**src/rtl/rf_write_scheduler.sv**
```systemverilog
// Write-back scheduler for the dual-write register file: round-robin picks up to two
// requests per cycle from three sources and registers them onto two write ports.
module rf_write_scheduler #(
  parameter int addr_w = 5,
  parameter int data_w = 32
) (
  input  logic                     clk,
  input  logic                     rst_n,
  input  logic [2:0]               req_valid,
  output logic [2:0]               req_ready,
  input  logic [3*addr_w-1:0]      req_addr,
  input  logic [3*data_w-1:0]      req_data,
  output logic [addr_w-1:0]        rd1_addr,
  output logic [data_w-1:0]        rd1_data,
  output logic [addr_w-1:0]        rd2_addr,
  output logic [data_w-1:0]        rd2_data,
  output logic [(1<<addr_w)-1:0]   pending_mask
);

  // Handshake: a source's request transfers on a rising edge where req_valid[i] && req_ready[i];
  // while valid && !ready the source holds addr/data stable. x0 requests are always accepted and dropped.
  logic [1:0]        rr_ptr, rr_next, idx, last;
  logic [2:0]        sum;
  logic              g1, g2;
  logic [addr_w-1:0] a1, a2, cur_addr;
  logic [data_w-1:0] d1, d2, cur_data;

  always_comb begin
    req_ready = '0;
    g1        = 1'b0;
    g2        = 1'b0;
    a1        = '0;
    a2        = '0;
    d1        = '0;
    d2        = '0;
    last      = rr_ptr;
    sum       = '0;
    idx       = '0;
    cur_addr  = '0;
    cur_data  = '0;
    for (int k = 0; k < 3; k++) begin
      sum      = {1'b0, rr_ptr} + 3'(k);
      idx      = (sum >= 3'd3) ? 2'(sum - 3'd3) : sum[1:0];
      cur_addr = req_addr[idx*addr_w +: addr_w];
      cur_data = req_data[idx*data_w +: data_w];
      if (req_valid[idx]) begin
        if (cur_addr == '0) begin
          req_ready[idx] = 1'b1;
        end else if (!g1) begin
          g1             = 1'b1;
          a1             = cur_addr;
          d1             = cur_data;
          req_ready[idx] = 1'b1;
          last           = idx;
        end else if (!g2 && (cur_addr != a1)) begin
          // A same-address requester is skipped so a later source can still use port 2.
          g2             = 1'b1;
          a2             = cur_addr;
          d2             = cur_data;
          req_ready[idx] = 1'b1;
          last           = idx;
        end
      end
    end
    rr_next = rr_ptr;
    if (g1) rr_next = (last == 2'd2) ? 2'd0 : last + 2'd1;
  end

  always_ff @(posedge clk or negedge rst_n) begin
    if (!rst_n) begin
      rr_ptr   <= 2'd0;
      rd1_addr <= '0;
      rd1_data <= '0;
      rd2_addr <= '0;
      rd2_data <= '0;
    end else begin
      rr_ptr   <= rr_next;
      rd1_addr <= g1 ? a1 : '0;
      rd2_addr <= g2 ? a2 : '0;
      if (g1) rd1_data <= d1;
      if (g2) rd2_data <= d2;
    end
  end

  always_comb begin
    pending_mask           = '0;
    pending_mask[rd1_addr] = 1'b1;
    pending_mask[rd2_addr] = 1'b1;
    pending_mask[0]        = 1'b0;
  end

endmodule

```
**config.mk**
```make
export PLATFORM = ihp-sg13g2
export DESIGN_NAME = rf_write_scheduler
export DESIGN_NICKNAME = d
export VERILOG_FILES = /design/src/rtl/rf_write_scheduler.sv
export SDC_FILE = /design/constraint.sdc
export NUM_CORES = 1
export LEC_CHECK = 0
export ABC_AREA = 1
export BUFFER_PORTS_ARGS = -buffer_cell sg13g2_buf_2
export CORE_MARGIN = 24
export CORE_UTILIZATION = 55
export CTS_BUF_LIST = sg13g2_buf_16
export DETAILED_ROUTE_END_ITERATION = 16
export PLACE_DENSITY_LB_ADDON = 0.2
export SETUP_SLACK_MARGIN = 0.05
export SKIP_LAST_GASP = 1
export SLEW_MARGIN = 10
export SYNTH_ARGS = -nofsm -noshare
export SYNTH_HDL_FRONTEND = slang
export SYNTH_SLANG_ARGS = --single-unit
export TNS_END_PERCENT = 50
```
**constraint.sdc**
```tcl
create_clock -name clk -period 2.59 [get_ports clk]
set_input_delay 0.518 -clock clk [delete_from_list [all_inputs] [get_ports clk]]
set_output_delay 0.518 -clock clk [all_outputs]
set_load 0.1 [all_outputs]
```
==> flow_summary_export.csv, run 1 <==
group,metric,value,unit
status,outcome,"finished with violations",
status,violations,"max-fanout violations, negative setup slack",
route,dr.pass1.iters,5,
cells_and_area,layout.nets,1493,
power,leakage,457,nW
cts,cts_buffer_depth,2,
route,wire_per_inst,27.5,um
global_routing,antenna_found_initial,0,
global_routing,grt_pass1_vias,8304,
cts,htreeDepth,4,
global_routing,grt_max_degree,17,
place,numPortBuffers,223,
power,p_switching,6.67,mW
die,io_pins,225,
cts,cts_made_buffers,17,
sta,finalCriticalPeriod,2.72,ns
route,postRouteWirelength,37900,um
die,fp.dieW,197,um
synth,synth-compound-area-share,22.7,%
min_path,hold_class,"register to register",
setup_path,r2r-start,"rr_ptr[0]$_DFFE_PN0P_",
setup_path,crit_start,"rr_ptr[0]$_DFFE_PN0P_",
sta,whs,0.291,ns
cts,clockRootBuffer,"buf_16",
sta,report.final.slew_viol_count,0,
place,hpwl,29200,um
global_routing,grt_overflow_total,0,
cells_and_area,final_area,15900,sq um
synth,ys_types,33,
route,vias_per_cell,6.41,
synth,syn_nets,1147,
synth,yosysSeqAreaShare,30.4,%
cts,clkLatencyLatePin,0.22,ns
power,switching_share,52.5,%
synth,ys_ff_latch,76,
synth,synth_comb_area_leader,"simple AND/OR/NAND/NOR gates",
sta,finalSetupTns,-0.232,ns
setup_path,end_kind,"output pin",
sta,skew,0.00378,ns
synth,ys.flop_type,"dfrbpq_1",
power,p_total,12.7,mW
global_routing,track_usage,12.3,%
setup_path,worstPathMaxFanout,6,
sta,rsz0062_at_grt,"true",
power,pwr_density_cell,799,nW/um^2
sta,fanout_violations,1,
synth,synth.area.mux_share,0,%
die,fp.dieArea,38900,sq um
power,clockPowerShare,10.6,%
synth,ys_warn_count,1,
route,drt_iter0_markers,838,
route,drc,0,
flow_run,cap_viol_max_count,0,
synth,synth_cells,1031,
place,dpl_cell_area,14400,sq um
synth,yosys.area.top_type,"dfrbpq_1",
power,pwr-share-comb,67.3,%
power,peakVddDrop,25.3,mV
sta,finalSetupViolCount,3,
setup_path,critical_path_required,2.07,ns
die,core,21400,sq um
cts,cts_tree,"built",
route,num_vias,8843,
cts,cts.sinks,76,
setup_path,crit_type,"register to output pin",
sta,hold_viol,0,
sta,slew_headroom,86.2,%
cells_and_area,final_layout_size_suffix_gt1_share,27.8,%
sta,fin_crit_sh,105,%
setup_path,worstPathArrival,2.20,ns
place,pre_cts_slack,-0.235,ns
place,gp_congestion,0.577,
route,ant_nets,0,
cells_and_area,area_growth,29.7,%
min_path,hold_path.startpoint,"rd2_data[14]$_DFFE_PN0P_",
cts,clk_pin_slew,0.02,ns
die,nWellTaps,0,
cells_and_area,fillers,1062,
synth,synth_top_area_share,30.4,%
synth,synth_area_leaders,"dfrbpq_1 (30%), nand2_1 (16%), o21ai_1 (10%)",
die,die_height,197,um
die,initial_core_util,57.2,%
synth,netlist_top_cells_count,"nand2_1 (267), o21ai_1 (137), inv_1 (98)",
power,seq_power_share,22.2,%
power,p_int,6.03,mW
global_routing,grt_pass1_wl,56000,um
synth,yosysMostFrequentCell,"nand2_1",
synth,syn-mean-instance-area,11.9,sq um
setup_path,cp-start-kind,"register",
setup_path,ff2ff_path_depth,25,
min_path,holdPathStages,2,
sta,fmax,0.368,GHz
cts,postCtsHoldBufs,0,
sta,tightest_slew,0.347,ns
sta,setup_ws,-0.130,ns
synth,yosys.area_share.xor_xnor,0.710,%
synth,synth-simple-area-share,33.3,%
cells_and_area,num_antenna_cells,0,
synth,synth.cell_area,12300,sq um
die,num_rows,38,
[worst max-delay path, stage by stage, from the launching register on]
cell and delay (ns):
dfrbpq_2 0.24, inv_8 0.04, nor2_2 0.15, nor2_2 0.14, buf_8 0.11, a22oi_1 0.07
o21ai_1 0.12, buf_2 0.12, xor2_1 0.12, nor2_2 0.07, nand3_1 0.13, buf_1 0.12
nor2_2 0.09, nand3b_1 0.10, nand3_1 0.21, buf_16 0.15
[per-stage QoR]
step	cells	util, %
2_1_floorplan	1031	-
3_3_place_gp	1298	66.9
3_5_place_dp	1299	66.9
4_1_cts	1359	72.7
5_1_grt	1379	74.2
6_report	1379	74.2
[flip-flops by register name (all words and copies together), names as in the netlist]
register and cells:
rd1_addr 5, rd1_data 32, rd2_data 32, rr_ptr 2, rd2_addr 5
[layout make-up]
type,count,area (sq um),area share [%]
Timing Repair Buffer,402,3650,23.0
Clock inverter,4,21.8,0.137
Inverter,105,602,3.79
Clock buffer,17,771,4.85
Tie cell,1,7.26,0.0456
Sequential cell,76,3730,23.4
Multi-Input combinational cell,774,7130,44.8
[timing repair]
item,4_1_cts,5_1_grt
setup buffers,39,23
pin swaps,17,35
endpoints found under the hold margin,0,0
setup endpoints to repair,57,67
gates resized for setup,31,40
[power by group through the flow]
stage | Clock (mW) | Combinational (mW) | Sequential, mW
4_1_cts | 1.35 | 8.11 | 2.82
6_report | 1.34 | 8.54 | 2.82
2_1_floorplan | 0 | 4.49 | 4.54
5_1_grt | 1.40 | 9.15 | 2.86
3_3_place_gp | 0 | 7.71 | 2.82
3_5_place_dp | 0 | 7.80 | 2.82
[per-layer routing]
| layer | vias to the layer above | wire [um] | track usage, % |
|---|---|---|---|
| Metal4 | 2 | 3140 | 0.443 |
| Metal1 | 4228 | - | - |
| Metal3 | 542 | 17300 | 19.9 |
| Metal5 | - | 16 | 0 |
| Metal2 | 4071 | 17400 | 30.1 |
[logic make-up after synthesis]
logic type	Yosys count
flops	76
compound gates	268
other cells	1
buf+inv	180
xor+xnor	6
simple gates	500
[path summary, 6_finish.rpt]
path / endpoint / slack, ns
max in group asynchronous: rd1_data[29]$_DFFE_PN0P_ / 1.33
worst min register to register: rd2_data[14]$_DFFE_PN0P_ / 0.29
worst min-delay path: rd2_data[14]$_DFFE_PN0P_ / 0.29
min in group asynchronous: rd1_data[7]$_DFFE_PN0P_ / 0.53
worst max register to register: rd2_data[10]$_DFFE_PN0P_ / 0.01
worst max-delay path: req_ready[2] / -0.13
[cell usage in the layout, fill, tap and decap left out, types with 26 or more instances in the layout]
cell        n
buf_2     244
nand2_1   243
buf_1     142
o21ai_1   137
inv_1     102
dfrbpq_1   74
nand2_2    71
a22oi_1    71
nor2_1     58
a221oi_1   39
nand2b_1   33
nand4_1    32
nand3_1    26
Note: power is estimated with default switching activity, not from simulation.
==> inputs of run 2 (changes only) <==
--- a/config.mk
+++ b/config.mk
@@ -6,11 +6,13 @@
 export NUM_CORES = 1
 export LEC_CHECK = 0
 export ABC_AREA = 1
+export ABC_CLOCK_PERIOD_IN_PS = 2590
 export BUFFER_PORTS_ARGS = -buffer_cell sg13g2_buf_2
 export CORE_MARGIN = 24
 export CORE_UTILIZATION = 55
 export CTS_BUF_LIST = sg13g2_buf_16
 export DETAILED_ROUTE_END_ITERATION = 16
+export GPL_TIMING_DRIVEN = 0
 export PLACE_DENSITY_LB_ADDON = 0.2
 export SETUP_SLACK_MARGIN = 0.05
 export SKIP_LAST_GASP = 1
==> run 2 against run 1 <==
Against the previous run:
- the flow still finishes with violations (max-fanout violations, negative setup slack)
- utilization rose by 4.0 points
- final cell count rose by 3.6%
- global-route usage increased by 1.6 points
- clock skew up 0.0021 ns
- critical endpoint unchanged
==> flow_summary_export.csv, run 2 (synthesis results as in run 1) <==
group,metric,value,unit
status,outcome,"finished with violations",
status,violations,"max-fanout violations, negative setup slack",
cells_and_area,num_antenna_cells,0,
min_path,hold_class,"register to register",
route,num_vias,9226,
place,place_inst,1330,
sta,skew,0.00592,ns
power,peakVddDrop,17.5,mV
sta,tightest_slew,0.312,ns
setup_path,critical_path_required,2.07,ns
route,postRouteWirelength,42100,um
die,fp.dieW,197,um
global_routing,grt_max_degree,17,
cts,cts_made_buffers,17,
power,seq_power_share,19.9,%
cts,htreeDepth,4,
flow_run,cap_viol_max_count,0,
die,fp.dieArea,38900,sq um
cts,clkLatencyLatePin,0.22,ns
cts,cts_buffer_depth,2,
setup_path,worstPathMaxFanout,7,
setup_path,ff2ff_path_depth,30,
cells_and_area,final_area,16800,sq um
setup_path,crit_path_end,"req_ready[2]",
sta,fmax,0.353,GHz
sta,finalSetupViolCount,13,
sta,rsz0062_at_grt,"true",
die,initial_core_util,57.2,%
setup_path,crit_top_cell,"nand2_2",
setup_path,r2r_slack,-0.03,ns
power,pwr_density_cell,830,nW/um^2
place,dpl_cell_area,14800,sq um
sta,fanout_violations,1,
power,switching_share,50.5,%
place,numPortBuffers,223,
cells_and_area,layout.nets,1543,
cells_and_area,final_layout_size_suffix_gt1_share,28.1,%
sta,slew_headroom,87.5,%
sta,fin_crit_sh,109,%
power,clockPowerShare,9.7,%
global_routing,grt_pass1_vias,8781,
route,drc,0,
die,num_rows,38,
global_routing,track_usage,13.9,%
cts,cts_tree,"built",
setup_path,end_kind,"output pin",
global_routing,grt_overflow_total,0,
route,dr.pass1.iters,4,
route,metal4WireLength,5000,um
setup_path,r2r-end,"rd2_data[12]$_DFFE_PN0P_",
cells_and_area,fin_util,78.2,%
setup_path,critical_path.max_stage_delay,0.20,ns
setup_path,slowest_stage,"dfrbpq_2",
route,drt_iter0_markers,1058,
global_routing,antenna_found_initial,0,
setup_path,critPathBufInv,7,
power,pwr-share-comb,70.4,%
setup_path,r2r-start,"rr_ptr[0]$_DFFE_PN0P_",
setup_path,cpLargestDelayFamily,"simple AND/OR/NAND/NOR gates",
sta,setup_ws,-0.245,ns
cts,clockRootBuffer,"buf_16",
power,p_int,6.90,mW
place,hpwl,32300,um
cells_and_area,final_cell_mix,"nand2_1 (242), buf_2 (241), buf_1 (164)",
sta,finalCriticalPeriod,2.84,ns
route,ant_nets,0,
global_routing,grt_pass1_wl,61500,um
power,leakage,424,nW
sta,hold_viol,0,
place,pre_cts_slack,-0.345,ns
setup_path,crit_chain,"buf_16 > nor2_2 > buf_16 > buf_16 > nor2_2 > nand2_1 > nand2_2 > nor2_1 > nand2_1 > nand2_2 > buf_1 > buf_1 > nand2_2 > nand3_1 > nand2_1 > nor2_2 > nand3_1 > buf_1 > nand2_2 > nand2_2 > nand3_1 > nand3_1 > buf_8",
power,p_total,13.9,mW
sta,report.final.slew_viol_count,0,
die,nWellTaps,0,
cells_and_area,stdcell_count,1429,
cells_and_area,fillers,992,
route,dr_wl_metal3,18300,um
route,drt-metal2-wl,18500,um
cts,clk_pin_slew,0.02,ns
die,die_height,197,um
setup_path,path_depth,23,
die,io_pins,225,
setup_path,crit_start,"rr_ptr[0]$_DFFE_PN0P_",
setup_path,cp-start-kind,"register",
cells_and_area,multi_input_area,7110,sq um
place,gp_congestion,0.586,
setup_path,crit_type,"register to output pin",
cells_and_area,area_growth,36.7,%
die,core,21400,sq um
route,wire_per_inst,29.5,um
power,p_switching,7.03,mW
cells_and_area,reg_top3,"rd1_data: 32 flops, rd2_data: 32 flops",
cells_and_area,final-seq-area,3720,sq um
cells_and_area,final_common_cell,"nand2_1",
cts,cts.sinks,76,
setup_path,worstPathArrival,2.32,ns
route,vias_per_cell,6.46,
[run 2: cell types whose count changed in the layout (fill, tap and decap cells not counted), sizes merged]
cell,change
buf,+45
dlygate4sd2,+3
dlygate4sd1,+2
[run 2: tightest hold or removal path, stage by stage (launching register included)]
cell and delay, ns:
dfrbpq_1 0.18, nand2_2 0.04, nand2_1 0.04
[run 2: worst min path at each step]
| stage | startpoint | end | slack (ns) | cells past startpoint |
|---|---|---|---|---|
| after floorplan | rr_ptr[1]$_DFFE_PN0P_ | rr_ptr[1]$_DFFE_PN0P_ | 0.36 | 3 |
| after global placement | rd2_data[18]$_DFFE_PN0P_ | rd2_data[18]$_DFFE_PN0P_ | 0.28 | 2 |
| after detailed placement | rd2_data[14]$_DFFE_PN0P_ | rd2_data[14]$_DFFE_PN0P_ | 0.28 | 2 |
| after CTS | rd2_data[14]$_DFFE_PN0P_ | rd2_data[14]$_DFFE_PN0P_ | 0.29 | 2 |
| after global routing | rd2_data[14]$_DFFE_PN0P_ | rd2_data[14]$_DFFE_PN0P_ | 0.30 | 2 |
| final | rd2_data[14]$_DFFE_PN0P_ | rd2_data[14]$_DFFE_PN0P_ | 0.29 | 2 |
[run 2: final cells by class]
| class | instances | share of cell area [%] |
|---|---|---|
| plain buffers | 75 | 5.92 |
| clock buffers | 17 | 4.60 |
| clock inverters | 4 | 0.130 |
| inverters | 105 | 3.59 |
| multi-input cells | 774 | 42.4 |
| flip-flops and latches | 76 | 22.2 |
| tie cells | 1 | 0.0433 |
| repair buffers | 377 | 21.1 |
[run 2: layer usage]
layer | global-route usage, % | share of wire, % | vias up
Metal1 | - | - | 4327
Metal2 | 33.6 | 44 | 4146
Metal3 | 21.7 | 43 | 720
Metal4 | 1.57 | 12 | 33
Metal5 | 0.152 | 0.75 | -
[run 2: power by group through the flow]
stage | clock network, mW | logic, mW | registers, mW
floorplan | 0 | 4.49 | 4.54
finish | 1.35 | 9.81 | 2.77
global route | 1.41 | 10.4 | 2.82
global placement | 0 | 8.06 | 2.76
CTS | 1.36 | 9.00 | 2.77
detailed placement | 0 | 8.44 | 2.78
[run 2: what timing repair did]
item	CTS	global route
resized for setup	46	58
setup endpoints to repair	68	67
setup buffers	63	29
hold buffers	0	0
pin swaps	19	17
[run 2: stage by stage]
stage | TNS [ns] | hold WS [ns]
5_1_grt | -6.58 | 0.299
3_5_place_dp | -15.89 | 0.283
4_1_cts | -0.466 | 0.292
6_report | -0.770 | 0.285
3_3_place_gp | -0.0660 | 0.279
2_1_floorplan | -0.0671 | 0.363
==> inputs of run 3 (changes only) <==
--- a/config.mk
+++ b/config.mk
@@ -8,6 +8,7 @@
 export ABC_AREA = 1
 export ABC_CLOCK_PERIOD_IN_PS = 2590
 export BUFFER_PORTS_ARGS = -buffer_cell sg13g2_buf_2
+export CORE_ASPECT_RATIO = 1.2
 export CORE_MARGIN = 24
 export CORE_UTILIZATION = 55
 export CTS_BUF_LIST = sg13g2_buf_16
==> run 3 against run 2 <==
Against the previous run:
- the run still ends with max-fanout violations, negative setup slack unresolved
- count of clock-buffer cells in the layout did not move
- sequential power is essentially flat
- clock power about the same
- sequential share of layout area is 0.45 points higher
- largest power group unchanged
- via count up 0.50%
- maximum frequency about the same
- wire length about the same
- first-iteration DRC count shrank 7.8%
- critical path depth rose by 1
- design area decreased by 1.9%
- global-route usage up 0.11 points
==> flow_summary_export.csv, run 3 (synthesis results as in run 1) <==
group,metric,value,unit
status,outcome,"finished with violations",
status,violations,"max-fanout violations, negative setup slack",
sta,finalSetupTns,-0.900,ns
die,num_rows,42,
setup_path,worstPathMaxFanout,6,
power,p_total,13.5,mW
cells_and_area,stdcell_count,1416,
power,leakage,444,nW
setup_path,ff2ff_path_depth,34,
global_routing,grt_max_degree,17,
cells_and_area,reg_top3,"rd1_data: 32 flops, rd2_data: 32 flops",
route,vias_per_cell,6.55,
die,initial_core_util,56.7,%
die,fp.dieW,184,um
route,drc,0,
sta,fin_crit_sh,110,%
die,core,21600,sq um
global_routing,grt_pass1_wl,61600,um
setup_path,worstPathArrival,2.32,ns
cts,clkLatencyLatePin,0.22,ns
cells_and_area,final_layout_size_suffix_gt1_share,26.5,%
place,place_inst,1328,
setup_path,r2r-end,"rd1_addr[0]$_DFF_PN0_",
power,clockPowerShare,10.1,%
min_path,holdPathStages,2,
cts,cts_tree,"built",
route,wire_per_inst,29.7,um
place,dpl_cell_area,14800,sq um
setup_path,critPathBufInv,9,
setup_path,cpLargestDelayFamily,"simple AND/OR/NAND/NOR gates",
setup_path,critical_path_required,2.07,ns
setup_path,r2r_slack,-0.05,ns
min_path,hold_path.startpoint,"rd2_data[12]$_DFFE_PN0P_",
place,hpwl,32600,um
sta,rsz0062_at_grt,"true",
sta,setup_ws,-0.246,ns
place,gp_congestion,0.608,
sta,fmax,0.353,GHz
cells_and_area,final_cell_mix,"nand2_1 (255), buf_2 (235), buf_1 (166)",
global_routing,grt_pass1_vias,8721,
route,postRouteWirelength,42100,um
place,numPortBuffers,223,
die,fp.dieArea,39000,sq um
route,dr.pass1.iters,5,
global_routing,track_usage,14.0,%
setup_path,cp-start-kind,"register",
sta,slew_headroom,87.5,%
setup_path,slowest_stage,"dfrbpq_2",
power,seq_power_share,20.5,%
setup_path,end_kind,"output pin",
power,p_switching,6.95,mW
cells_and_area,final_common_cell,"nand2_1",
sta,report.final.slew_viol_count,0,
route,num_vias,9272,
sta,finalSetupViolCount,19,
setup_path,crit_top_cell,"nand2_2",
cells_and_area,area_growth,34.0,%
power,pwr_density_cell,821,nW/um^2
cells_and_area,layout.nets,1530,
setup_path,critical_path.max_stage_delay,0.18,ns
setup_path,r2r-start,"rr_ptr[1]$_DFFE_PN0P_",
sta,tightest_slew,0.315,ns
setup_path,crit_type,"register to output pin",
power,peakVddDrop,73.9,mV
cts,htreeDepth,4,
cts,cts.sinks,76,
flow_run,cap_viol_max_count,0,
global_routing,antenna_found_initial,0,
min_path,hold-path-endpoint,"rd2_data[12]$_DFFE_PN0P_",
global_routing,grt_overflow_total,0,
power,p_int,6.55,mW
cells_and_area,num_antenna_cells,0,
sta,skew,0.00684,ns
cts,clk_pin_slew,0.02,ns
cts,postCtsHoldBufs,0,
min_path,hold_class,"register to register",
setup_path,crit_chain,"buf_8 > inv_8 > nor2_2 > buf_16 > buf_16 > buf_1 > a21oi_2 > nand2_2 > nor2_1 > nand2_1 > nand2_2 > buf_1 > buf_1 > nand2_2 > nand3_1 > nand2_1 > nor2_2 > nand3_1 > buf_1 > nand2_2 > nand2_2 > nand3_1 > nand3_1 > buf_8",
cells_and_area,final_area,16400,sq um
cts,cts_made_buffers,17,
route,drt_iter0_markers,976,
die,die_height,212,um
die,nWellTaps,0,
sta,fanout_violations,1,
route,ant_nets,0,
cts,cts_buffer_depth,2,
die,io_pins,225,
cts,clockRootBuffer,"buf_16",
power,pwr-share-comb,69.4,%
cells_and_area,fillers,1058,
power,switching_share,51.5,%
sta,hold_viol,0,
sta,finalCriticalPeriod,2.84,ns
-- run 3: worst max path at each step --
stage | startpoint | to | slack (ns) | cells past startpoint
2_1_floorplan | req_addr[7] | req_ready[2] | -0.04 | 17
3_3_place_gp | req_valid[2] | req_ready[0] | -0.02 | 17
3_5_place_dp | rr_ptr[1]$_DFFE_PN0P_ | rd2_data[25]$_DFFE_PN0P_ | -0.35 | 25
4_1_cts | rr_ptr[1]$_DFFE_PN0P_ | req_ready[2] | -0.12 | 24
5_1_grt | rr_ptr[1]$_DFFE_PN0P_ | req_ready[1] | -0.33 | 24
6_report | rr_ptr[1]$_DFFE_PN0P_ | req_ready[2] | -0.25 | 24
-- run 3: through the flow --
step | util (%) | setup slack (ns) | hold WS (ns)
after CTS | 75.2 | -0.119 | 0.289
after global placement | 66.1 | -0.0249 | 0.279
final | 76.0 | -0.246 | 0.287
after global routing | 76.0 | -0.325 | 0.298
after floorplan | - | -0.0394 | 0.363
after detailed placement | 68.5 | -0.346 | 0.283
-- run 3: area by class of cell --
| type | count | area, sq um | area share (%) |
|---|---|---|---|
| repair buffers | 366 | 3280 | 20.0 |
| tie cells | 1 | 7.26 | 0.0441 |
| plain buffers | 73 | 958 | 5.83 |
| flip-flops and latches | 76 | 3730 | 22.7 |
| clock buffers | 17 | 771 | 4.69 |
| clock inverters | 4 | 21.8 | 0.132 |
| multi-input cells | 774 | 7070 | 43.0 |
| inverters | 105 | 610 | 3.71 |
-- run 3: timing repair --
item	CTS	global route
setup buffers	59	22
hold endpoints to repair	0	0
pin swaps	15	17
setup endpoints to repair	69	67
resized for setup	40	32
cloned	0	0
-- run 3: metal layers --
metal	vias to the layer above	share of wire, %	routed length, um	track usage [%]
Metal1	4301	-	-	-
Metal2	4205	43	18000	33.0
Metal3	721	45	18900	22.2
Metal4	45	12	4940	2.15
Metal5	-	0.52	218	0
-- run 3: worst reg2reg max path: cells and delay by family (launching register included) --
kind / cells / stage delay (ns)
buffers and inverters: 25 / 1.71
and+or+nand+nor: 7 / 0.45
AOI/OAI and AO/OA: 2 / 0.19
DFF: 1 / 0.18
-- run 3: power groups by stage --
| stage | clock network (mW) | registers (mW) | logic [mW] |
|---|---|---|---|
| finish | 1.36 | 2.77 | 9.38 |
| floorplan | 0 | 4.54 | 4.49 |
| global placement | 0 | 2.76 | 8.08 |
| global route | 1.41 | 2.81 | 9.95 |
| detailed placement | 0 | 2.77 | 8.50 |
| CTS | 1.37 | 2.76 | 8.98 |
